$ cat config.mk
export PLATFORM = ihp-sg13g2
export DESIGN_NAME = mil1553_rx_word
export DESIGN_NICKNAME = d
export VERILOG_FILES = /design/src/rtl/mil1553_rx_word.sv
export SDC_FILE = /design/constraint.sdc
export NUM_CORES = 1
export LEC_CHECK = 0
export BUFFER_PORTS_ARGS = -buffer_cell sg13g2_buf_2
export CELL_PAD_IN_SITES_DETAIL_PLACEMENT = 0
export CELL_PAD_IN_SITES_GLOBAL_PLACEMENT = 2
export CORE_UTILIZATION = 43
export DETAILED_ROUTE_END_ITERATION = 8
export GPL_TIMING_DRIVEN = 0
export PLACE_DENSITY_LB_ADDON = 0.1
export SLEW_MARGIN = 20
export SYNTH_ARGS = -nofsm -noshare
export SYNTH_HDL_FRONTEND = slang
export SYNTH_SLANG_ARGS = --single-unit
$ cat constraint.sdc
create_clock -name clk -period 3.3 [get_ports clk]
set_clock_uncertainty 0.2 [all_clocks]
set_input_delay 0.66 -clock clk [delete_from_list [all_inputs] [get_ports clk]]
set_output_delay 0.66 -clock clk [all_outputs]
set_load 0.01 [all_outputs]
$ cat src/rtl/mil1553_rx_word.sv
// mil1553_rx_word: MIL-STD-1553 receive word decoder.
// Synchronizes the transceiver outputs, qualifies the 3-bit-time sync, decodes
// 16 Manchester-II data bits plus odd parity and holds the last good word.
`timescale 1ns / 1ps

module mil1553_rx_word #(
    parameter int unsigned FCLK_KHZ = 50000,
    parameter int unsigned BIT_KHZ  = 1000,
    parameter int unsigned SYNC_MIN = 66,
    parameter int unsigned SYNC_MAX = 84
) (
    input  logic        clk,
    input  logic        rst,
    input  logic        rx_p,
    input  logic        rx_n,
    output logic [15:0] dat,
    output logic [1:0]  dp_ptr,
    output logic        cmd,
    output logic        word_vld,
    output logic        err,
    output logic [1:0]  err_code,
    output logic        busy
);

    localparam int unsigned T_BIT = FCLK_KHZ / BIT_KHZ;
    localparam int unsigned HALF  = T_BIT / 2;

    // Bit-timer landmarks
    localparam logic [6:0] T_SMP_A    = 7'(HALF / 2);
    localparam logic [6:0] T_SMP_B    = 7'(HALF + HALF / 2);
    localparam logic [6:0] T_LAST     = 7'(T_BIT - 1);
    localparam logic [6:0] T_SYNC_END = 7'(3 * HALF - 1);
    localparam logic [6:0] T_RS_LO    = 7'(HALF - 6);
    localparam logic [6:0] T_RS_HI    = 7'(HALF + 6);
    localparam logic [6:0] T_RS_SET   = 7'(HALF + 1);
    localparam logic [7:0] RUN_MIN    = 8'(SYNC_MIN);
    localparam logic [7:0] RUN_MAX    = 8'(SYNC_MAX);
    localparam logic [4:0] K_PAR      = 5'd16;

    localparam logic [2:0] ST_WAIT_IDLE = 3'd0;
    localparam logic [2:0] ST_IDLE      = 3'd1;
    localparam logic [2:0] ST_SYNC1     = 3'd2;
    localparam logic [2:0] ST_SYNC2     = 3'd3;
    localparam logic [2:0] ST_DATA      = 3'd4;

    // Line codes: H and L are bit-inverses of each other
    localparam logic [1:0] LN_IDLE = 2'b00;
    localparam logic [1:0] LN_H    = 2'b01;
    localparam logic [1:0] LN_L    = 2'b10;

    localparam logic [1:0] ERR_SYNC = 2'd1;
    localparam logic [1:0] ERR_MAN  = 2'd2;
    localparam logic [1:0] ERR_PAR  = 2'd3;

    logic        p_meta, p_sync, n_meta, n_sync;
    logic [1:0]  line, line_prev, pol_opp;

    logic [2:0]  state_q, state_d;
    logic [7:0]  run_q, run_d;
    logic [1:0]  pol_q, pol_d;
    logic        typ_q, typ_d;
    logic [6:0]  t_q, t_d;
    logic [4:0]  k_q, k_d;
    logic [1:0]  a_q, a_d;
    logic [15:0] sr_q, sr_d;
    logic        par_q, par_d;
    logic [15:0] dat_q, dat_d;
    logic        cmd_q, cmd_d;
    logic [1:0]  dp_ptr_q, dp_ptr_d;
    logic        word_vld_q, word_vld_d;
    logic        err_q, err_d;
    logic [1:0]  err_code_q, err_code_d;

    logic        fail;
    logic [1:0]  fail_code;
    logic        bit_one;

    // Two-flop synchronizers plus previous line sample; left unreset so a
    // reset mid-word does not fake an idle line and restart decoding.
    always_ff @(posedge clk) begin
        p_meta    <= rx_p;
        p_sync    <= p_meta;
        n_meta    <= rx_n;
        n_sync    <= n_meta;
        line_prev <= line;
    end

    // Decode the synchronized pair into H / L / IDLE (both-high is IDLE)
    always_comb begin
        line = LN_IDLE;
        if (p_sync && !n_sync) begin
            line = LN_H;
        end else if (!p_sync && n_sync) begin
            line = LN_L;
        end
    end

    assign pol_opp = {pol_q[0], pol_q[1]};

    // Next-state logic for the sync/bit decoder and the held outputs
    always_comb begin
        state_d    = state_q;
        run_d      = run_q;
        pol_d      = pol_q;
        typ_d      = typ_q;
        t_d        = t_q;
        k_d        = k_q;
        a_d        = a_q;
        sr_d       = sr_q;
        par_d      = par_q;
        dat_d      = dat_q;
        cmd_d      = cmd_q;
        dp_ptr_d   = dp_ptr_q;
        word_vld_d = 1'b0;
        err_d      = 1'b0;
        err_code_d = err_code_q;
        fail       = 1'b0;
        fail_code  = ERR_SYNC;
        bit_one    = (a_q == LN_H);

        case (state_q)
            ST_WAIT_IDLE: begin
                if (line == LN_IDLE) begin
                    state_d = ST_IDLE;
                end
            end
            ST_IDLE: begin
                if (line != LN_IDLE) begin
                    state_d = ST_SYNC1;
                    run_d   = 8'd1;
                    pol_d   = line;
                end
            end
            ST_SYNC1: begin
                if (line == pol_q) begin
                    if (run_q >= RUN_MAX) begin
                        fail = 1'b1;
                    end else begin
                        run_d = run_q + 8'd1;
                    end
                end else if (line == LN_IDLE || run_q < RUN_MIN) begin
                    fail = 1'b1;
                end else begin
                    state_d = ST_SYNC2;
                    typ_d   = (pol_q == LN_H);
                    t_d     = 7'd1;
                end
            end
            ST_SYNC2: begin
                t_d = t_q + 7'd1;
                if (t_q == T_SMP_B && line != pol_opp) begin
                    fail = 1'b1;
                end else if (t_q == T_SYNC_END) begin
                    state_d = ST_DATA;
                    t_d     = 7'd0;
                    k_d     = 5'd0;
                    par_d   = 1'b0;
                end
            end
            ST_DATA: begin
                t_d = t_q + 7'd1;
                // Mid-bit transition re-anchors the bit timer
                if (line != line_prev && t_q >= T_RS_LO && t_q <= T_RS_HI) begin
                    t_d = T_RS_SET;
                end
                if (t_q == T_SMP_A) begin
                    a_d = line;
                end
                if (t_q == T_SMP_B) begin
                    if (a_q == LN_IDLE || line == LN_IDLE || a_q == line) begin
                        fail      = 1'b1;
                        fail_code = ERR_MAN;
                    end else begin
                        par_d = par_q ^ bit_one;
                        if (k_q != K_PAR) begin
                            sr_d = {sr_q[14:0], bit_one};
                        end
                    end
                end
                if (t_q == T_LAST) begin
                    t_d = 7'd0;
                    if (k_q == K_PAR) begin
                        // This sample is still the parity bit's second half; IDLE
                        // picks up a following sync on the next sample.
                        state_d = ST_IDLE;
                        if (par_q) begin
                            dat_d      = sr_q;
                            cmd_d      = typ_q;
                            dp_ptr_d   = typ_q ? 2'd3 : 2'd0;
                            word_vld_d = 1'b1;
                        end else begin
                            err_d      = 1'b1;
                            err_code_d = ERR_PAR;
                        end
                    end else begin
                        k_d = k_q + 5'd1;
                    end
                end
            end
            default: begin
                state_d = ST_WAIT_IDLE;
            end
        endcase

        if (fail) begin
            state_d    = ST_WAIT_IDLE;
            err_d      = 1'b1;
            err_code_d = fail_code;
        end
    end

    // State and output registers with synchronous reset
    always_ff @(posedge clk) begin
        if (rst) begin
            state_q    <= ST_WAIT_IDLE;
            run_q      <= 8'd0;
            pol_q      <= LN_IDLE;
            typ_q      <= 1'b0;
            t_q        <= 7'd0;
            k_q        <= 5'd0;
            a_q        <= LN_IDLE;
            sr_q       <= 16'd0;
            par_q      <= 1'b0;
            dat_q      <= 16'd0;
            cmd_q      <= 1'b0;
            dp_ptr_q   <= 2'd0;
            word_vld_q <= 1'b0;
            err_q      <= 1'b0;
            err_code_q <= 2'd0;
        end else begin
            state_q    <= state_d;
            run_q      <= run_d;
            pol_q      <= pol_d;
            typ_q      <= typ_d;
            t_q        <= t_d;
            k_q        <= k_d;
            a_q        <= a_d;
            sr_q       <= sr_d;
            par_q      <= par_d;
            dat_q      <= dat_d;
            cmd_q      <= cmd_d;
            dp_ptr_q   <= dp_ptr_d;
            word_vld_q <= word_vld_d;
            err_q      <= err_d;
            err_code_q <= err_code_d;
        end
    end

    assign dat      = dat_q;
    assign cmd      = cmd_q;
    assign dp_ptr   = dp_ptr_q;
    assign word_vld = word_vld_q;
    assign err      = err_q;
    assign err_code = err_code_q;
    assign busy     = (state_q == ST_SYNC1) || (state_q == ST_SYNC2) || (state_q == ST_DATA);

endmodule
==> reports/results.ini, run 1 <==
[floorplanning]
core_area_sq_um=14900
dieArea_sq_um=25100
fp.dieH_um=159
die_x_um=159
io_pins=28
taps=0
start_util_pct=44.1
num_rows=32

[detailed_routing]
first_pass_iters=4
dr_total_vias=3016
post_drt_wl_per_cell_um=21.2
vias_per_cell=5.53
drc=0
postRouteAntennaNets=0
drt_iter0_drc=177
wl_mm=11.6

[cells_and_area]
areaGrowthSynthToFinish_pct=19.8
stdcell_count=545
fin_nets=543
diodes=0
drive_gt1_share_pct=9.72
layout.filler_cells=865
design_area_sq_um=7860

[pwr]
power_density_nw_per_um2=262
p_leak_nw=468
vdd_drop_max_mv=2.54

[setup_path]
crit_fanout=7
reg2reg_depth=8
endpoint_kind=output port
cpPeakStageDelay_ps=250
crit_family=simple AND/OR/NAND/NOR gates
critical_path.cell_chain=nor2_1 -> nand2_1 -> nand2_1 -> buf_2
r2r-start=p_sync
cpMostUsedCell=nand2_1
endpoint=busy
timing.rr.end=sr_q[14]
crit_required_ps=2440
crit_arrival_ps=1180
critical_path_depth=4
critPathSlowestCell=nand2_1
critPathLaunchType=register
path_buf_inv=1
crit_type=register to output port
ff2ff_setup_slack_ps=1330
crit_start=state_q[0]

[logic_synthesis]
yosysWarnings=1
synth_mux_area_share_pct=0.553
synth_xor_area_share_pct=2.66
ys_ff_latch=72
synthCells=409
syn_area_sq_um=6560
synth_compound_area_share_pct=12.7
ys_top_cells_by_area=dfrbpq_1 (54%), nand2_1 (9.6%), a21oi_1 (6.8%)
netlist-cell-type-count=29
synth_comb_area_leader=simple AND/OR/NAND/NOR gates
ys.flop_type=dfrbpq_1
yosysMostFrequentCell=nand2_1
synthTopCellsByCount=nand2_1 (87), dfrbpq_1 (72), a21oi_1 (49), nor2_1 (25), o21ai_1 (18)
yosys.area_share.simple_pct=26.6
synth_area_per_cell_sq_um=16.0
synth_top_area_cell=dfrbpq_1
synth_top_area_share_pct=53.8
yosysSeqAreaShare_pct=53.8

[sta]
hold_viol_final=0
worstMarginPinSlew_ps=335
fmax_mhz=490
slew_viol_final=0
post-route-period-util_pct=61.9
setup-violations-final=0
slew_headroom_pct=86.6
tns_ps=0
drv_fanout=1
fin_crit_ps=2040
rsz0062_at_grt=false

[global_route]
gr-usage-metal3_pct=9.61
busiest_layer=Metal2
grt_first_pass_wirelength_mm=19.0
grt_use_metal4_pct=0.0357
grt_max_degree=17
use_metal2_pct=17.6
grt_pass1_vias=3072
grt_overflow=0
antenna_found_initial=0
grtUsageTotal_pct=6.57

[clocking]
cts.sinks=72
ctsHoldBuffers=1
postCtsResizedCells=0
htreeDepth=4
cts_max_path_buffers=2
cts_setup_buffers=0
insertion_delay_ps=340
clkTransAtPathRegs_ps=30
cts_made_buffers=17
cts_tree=done
cts-root-buf=buf_4

[place]
hpwlAfterDp_mm=8.69
io_buffer_count=27
gp_congestion=0.457
placed_cell_area_sq_um=7410
dp_cells=519

[job]
maxCapViolCount=0

[outcome]
violations=max-fanout violations
status=finished, violations left

[worst_hold_path]
hold_class=register to register

==> cell families (layout without fill, tap and decap cells) <==
kind of cell | after synthesis | count (layout)
AOI/OAI and AO/OA | 85 | 85
xor gates and xnor gates | 12 | 12
buffers and inverters | 32 | 97
DFF | 72 | 72
muxes | 2 | 2
other | 1 | 72
and+or+nand+nor | 205 | 205
==> cell type report <==
class	count	area, sq um	area share (%)
clock inverter	8	43.5	0.554
multi-input combinational	304	2790	35.4
tie	72	523	6.65
inverter	12	65.3	0.831
clock buffer	17	392	4.99
sequential	72	3530	44.9
buffer	20	174	2.22
timing repair buffer	40	348	4.43
==> power by group <==
group | total (mW) | switching [mW] | internal [mW]
combinational | 0.198 | 0.124 | 0.0733
clock | 0.618 | 0.246 | 0.372
sequential | 1.24 | 0.0204 | 1.22
total | 2.06 | 0.390 | 1.67
==> layer usage <==
metal | wire length, um | up-vias
Metal3 | 4760 | 51
Metal2 | 6520 | 1316
Metal4 | 282 | 0
Metal1 | - | 1649
Metal5 | 0 | -
==> placed cells by master, fill, tap and decap left out, types with 4 or more instances in the layout <==
cell type	n
nor2b_1	11
buf_2	34
buf_1	24
nor2_1	25
xor2_1	10
nand2b_1	7
and3_1	4
and2_1	16
nand2_1	87
nand3_1	12
or3_1	4
o21ai_1	18
inv_1	20
nor4_1	5
tiehi	72
dfrbpq_1	72
a221oi_1	7
nor3_1	9
a22oi_1	9
or2_1	8
a21oi_1	49
nand4_1	10
nand3b_1	4
buf_8	17
==> state kept, by name, indices dropped and copies added, names as in the netlist, 2 cells and up <==
name,cells
run_q,8
a_q,2
k_q,5
pol_q,2
dat,16
t_q,7
state_q,3
line_prev,2
err_code,2
sr_q,16
==> how the worst min path moves through the flow <==
stage            from     end  slack (ps)  cells past startpoint
4_1_cts        p_meta  p_sync         0.2                      0
2_1_floorplan  n_meta  n_sync         -20                      0
5_1_grt        p_meta  p_sync           6                      0
3_5_place_dp   n_meta  n_sync         -20                      0
3_3_place_gp   p_meta  p_sync         -20                      0
6_report       p_meta  p_sync        0.07                      0
==> through the flow <==
| step | utilization, % | setup WS [ps] | hold slack [ps] | power (mW) |
|---|---|---|---|---|
| floorplan | - | 1790 | -16.4 | 1.39 |
| global placement | 49.2 | 1460 | -15.2 | 1.44 |
| detailed placement | 49.8 | 1360 | -15.5 | 1.45 |
| CTS | 52.9 | 1280 | 0.177 | 2.07 |
| global route | 52.9 | 1150 | 5.86 | 2.14 |
| finish | 52.9 | 1260 | 0.0735 | 2.06 |
(Power assumes the default switching activity.)
==> inputs of run 2 (changes only) <==
CORE_UTILIZATION = 40   (was 43)
clock period = 1.9 ns   (was 3.3 ns; I/O delays follow)
==> run 2 against run 1 <==
The flow still finishes with violations (max-fanout violations). Worst setup slack got worse by 1100 ps. Clock power grew 76%. Global-route usage up 0.066 points. Routed wire length rose by 3.7%. Critical path type is now register to register. Register-to-register slack worse by 1200 ps. First-iteration DRC count down 29%.
==> reports/results.ini, run 2 (synthesis gave the netlist of run 1 again) <==
[detailed_routing]
wl_metal2_mm=6.72
wl_mm=12.0
drc=0
drt_iter0_drc=125
first_pass_iters=4
routed-wl-metal3_mm=5.14
postRouteAntennaNets=0
post_drt_wl_per_cell_um=21.6
dr_total_vias=3054
wl_metal4_um=126
vias_per_cell=5.49

[cells_and_area]
areaGrowthSynthToFinish_pct=22.0
mostFrequentLayoutCells=nand2_1 (84), dfrbpq_1 (72), tiehi (72)
fin_nets=554
design_area_sq_um=8000
mostFrequentLayoutCell=nand2_1
layout.filler_cells=946
drive_gt1_share_pct=11.9
diodes=0

[floorplanning]
start_util_pct=41.2
num_rows=33
dieArea_sq_um=26600
io_pins=28
fp.dieH_um=163
core_area_sq_um=15900
die_x_um=163
taps=0

[place]
io_buffer_count=27
gp_congestion=0.449
dpl_worst_slack_ps=-37.5
hpwlAfterDp_mm=8.79
placed_cell_area_sq_um=7410

[setup_path]
crit_required_ps=1910
endpoint_kind=register
critPathLaunchType=register
crit_arrival_ps=1760
crit_fanout=8
reg2reg_depth=10
crit_type=register to register

[sta]
drv_fanout=1
slew_viol_final=0
post-route-period-util_pct=92.3
worstMarginPinSlew_ps=357
slew_headroom_pct=85.8
fin_crit_ps=1750
hold_viol_final=0
rsz0062_at_grt=false
worst_slack_ps=146
fmax_mhz=570
setup-violations-final=0

[worst_hold_path]
hold_class=register to register
min_path_cells=0

[pwr]
vdd_drop_max_mv=10.7
p_leak_nw=526
power_density_nw_per_um2=450

[global_route]
grt_max_degree=17
antenna_found_initial=0
grt_overflow=0
grtUsageTotal_pct=6.63
grt_first_pass_wirelength_mm=19.8
grt_pass1_vias=3155

[clocking]
cts-root-buf=buf_4
cts_max_path_buffers=2
cts.sinks=72
insertion_delay_ps=340
cts_made_buffers=17
htreeDepth=4
clkTransAtPathRegs_ps=30
cts_tree=done

[outcome]
violations=max-fanout violations
status=finished, violations left

[job]
maxCapViolCount=0

## run 2: cell count changes in the layout (fill, tap and decap cells not counted), sizes merged
cell,before,now
buf,76,86
dlygate4sd3,1,2
## run 2: final timing paths
path                             start  endpoint  slack [ps]
worst min register to register  n_meta    n_sync         0.6
worst max-delay path            t_q[2]   sr_q[9]         150
worst min-delay path            n_meta    n_sync         0.6
worst max register to register  t_q[2]   sr_q[9]         150
## run 2: cell type report
type                       count  area [sq um]  share of cell area [%]
multi-input combinational    304          2820                    35.3
sequential                    72          3530                    44.1
buffer                        20           174                    2.18
clock buffer                  17           392                    4.90
clock inverter                 8          43.5                   0.544
tie                           72           523                    6.53
timing repair buffer          51           457                    5.71
inverter                      12          65.3                   0.816
## run 2: report_power, final
part	total (mW)	switching, mW	internal, mW
Clock	1.09	0.438	0.647
Sequential	2.16	0.0366	2.12
Combinational	0.357	0.224	0.133
## run 2: repair_timing
item                                   CTS  global route
setup endpoints to repair               15            25
resized for setup                        4             7
hold buffers                             2             0
cloned                                   0             0
pin swaps                                0             4
setup buffers                            0            10
endpoints found under the hold margin    2             0
## run 2: critical path, stage by stage (launching register included)
cell,delay [ps]
dfrbpq_1,250
nor2b_1,190
nand3_1,110
buf_4,100
nor3_2,150
and2_1,130
buf_2,120
buf_2,110
buf_2,120
nand2_1,80
a21oi_1,70
## run 2: layer usage
layer / global-route usage [%] / vias to the layer above / share of wire (%)
Metal1: - / 1671 / -
Metal2: 16.7 / 1350 / 56
Metal3: 10.5 / 33 / 43
Metal4: 0 / 0 / 1.1
Metal5: 0 / - / 0
## run 2: per-stage QoR
| stage | util, % | total power, mW | std cells | TNS (ps) | hold WS (ps) |
|---|---|---|---|---|---|
| 2_1_floorplan | - | 2.42 | 480 | 0 | -16.4 |
| 3_3_place_gp | 46.0 | 2.51 | 507 | 0 | -14.9 |
| 5_1_grt | 50.3 | 3.76 | 556 | 0 | 13.9 |
| 3_5_place_dp | 46.5 | 2.52 | 519 | -368 | -10.9 |
| 4_1_cts | 49.6 | 3.63 | 546 | 0 | 5.68 |
| 6_report | 50.3 | 3.60 | 556 | 0 | 0.578 |
==> inputs of run 3 (changes only) <==
CELL_PAD_IN_SITES_DETAIL_PLACEMENT = 1   (was 0)
==> run 3 against run 2 <==
The flow still finishes with violations (max-fanout violations). Hold slack got worse by 0.51 ps. Combinational power rose by 2%. Routed wire length rose by 5.1%. Total power rose by 0.29%. Critical path depth did not move. Register-to-register slack barely moved. Final cell count did not move. First-iteration DRC count rose by 26%. Non-clock buffer count did not move. Largest cell class unchanged.
==> reports/results.ini, run 3 (synthesis gave the netlist of run 1 again) <==
[pwr]
p_leak_nw=471
vdd_drop_max_mv=6.61
p_total_mw=3.61
power_density_nw_per_um2=451

[setup_path]
cpMostUsedCell=buf_1
crit_type=register to register
critPathLaunchType=register
endpoint_kind=register
crit_arrival_ps=1780
cpPeakStageDelay_ps=250
crit_fanout=8
crit_required_ps=1910
path_buf_inv=4
critical_path.cell_chain=and2_1 -> nand4_1 -> buf_2 -> buf_1 -> a22oi_1 -> buf_1 -> buf_1 -> and2_1 -> or2_1 -> nor2_1
crit_family=simple AND/OR/NAND/NOR gates
critPathSlowestCell=dfrbpq_1

[floorplanning]
die_x_um=163
io_pins=28
dieArea_sq_um=26600
core_area_sq_um=15900
fp.dieH_um=163
num_rows=33
taps=0
start_util_pct=41.2

[clocking]
cts_tree=done
cts_made_buffers=17
insertion_delay_ps=340
cts-root-buf=buf_4
cts.sinks=72
clkTransAtPathRegs_ps=30
cts_max_path_buffers=2
htreeDepth=4

[outcome]
violations=max-fanout violations
status=finished, violations left

[sta]
fin_crit_ps=1760
hold_viol_final=0
slew_headroom_pct=86.8
worstMarginPinSlew_ps=331
slew_viol_final=0
holdWs_ps=0.0651
tns_ps=0
drv_fanout=1
worst_slack_ps=137
rsz0062_at_grt=false
post-route-period-util_pct=92.8
setup-violations-final=0
fmax_mhz=567

[place]
gp_congestion=0.449
io_buffer_count=27
hpwlAfterDp_mm=9.48
dp_cells=519
dpl_worst_slack_ps=-99.5
placed_cell_area_sq_um=7410

[cells_and_area]
mostFrequentLayoutCell=nand2_1
drive_gt1_share_pct=12.2
design_area_sq_um=8000
post-route-util_pct=50.2
mostFrequentLayoutCells=nand2_1 (84), dfrbpq_1 (72), tiehi (72)
stdcell_count=556
fin_nets=554
diodes=0
areaGrowthSynthToFinish_pct=21.9

[worst_hold_path]
hold_class=register to register

[detailed_routing]
routed-wl-metal3_mm=5.22
drc=0
first_pass_iters=4
dr_total_vias=3094
postRouteAntennaNets=0
vias_per_cell=5.56
post_drt_wl_per_cell_um=22.7
wl_mm=12.6
drt_iter0_drc=157
wl_metal2_mm=7.21
wl_metal4_um=177

[global_route]
grt_pass1_vias=3277
grt_first_pass_wirelength_mm=20.7
antenna_found_initial=0
grt_max_degree=17
grt_overflow=0
grtUsageTotal_pct=6.88

[job]
maxCapViolCount=0

## run 3: layout make-up
class	count	area (sq um)
Timing Repair Buffer	51	448
Sequential cell	72	3530
Inverter	12	65.3
Multi-Input combinational cell	304	2820
Clock inverter	8	43.5
Tie cell	72	523
Buffer	20	176
Clock buffer	17	392
Fill cell	1141	7930
## run 3: what timing repair did
item | 4_1_cts | 5_1_grt
pin swaps | 0 | 6
setup endpoints to repair | 17 | 28
gates resized for setup | 4 | 8
hold buffers | 2 | 0
endpoints found under the hold margin | 2 | 0
setup buffers | 0 | 10
## run 3: final timing paths
| check | slack (ps) | cells past startpoint | start | to |
|---|---|---|---|---|
| worst min register to register | 0.07 | 0 | n_meta | n_sync |
| worst min-delay path | 0.07 | 0 | n_meta | n_sync |
| worst max register to register | 140 | 10 | t_q[0] | k_q[2] |
| worst max-delay path | 140 | 10 | t_q[0] | k_q[2] |
## run 3: routing by layer
metal,GRT usage (%),up-vias,part of all wire (%)
Metal5,0,-,0
Metal4,0,0,1.4
Metal3,10.3,41,41
Metal2,18.1,1379,57
Metal1,-,1674,-
## run 3: where the power goes
part           total (mW)  internal [mW]  switching, mW
sequential           2.16           2.12         0.0380
clock                1.09          0.647          0.441
combinational       0.363          0.132          0.231
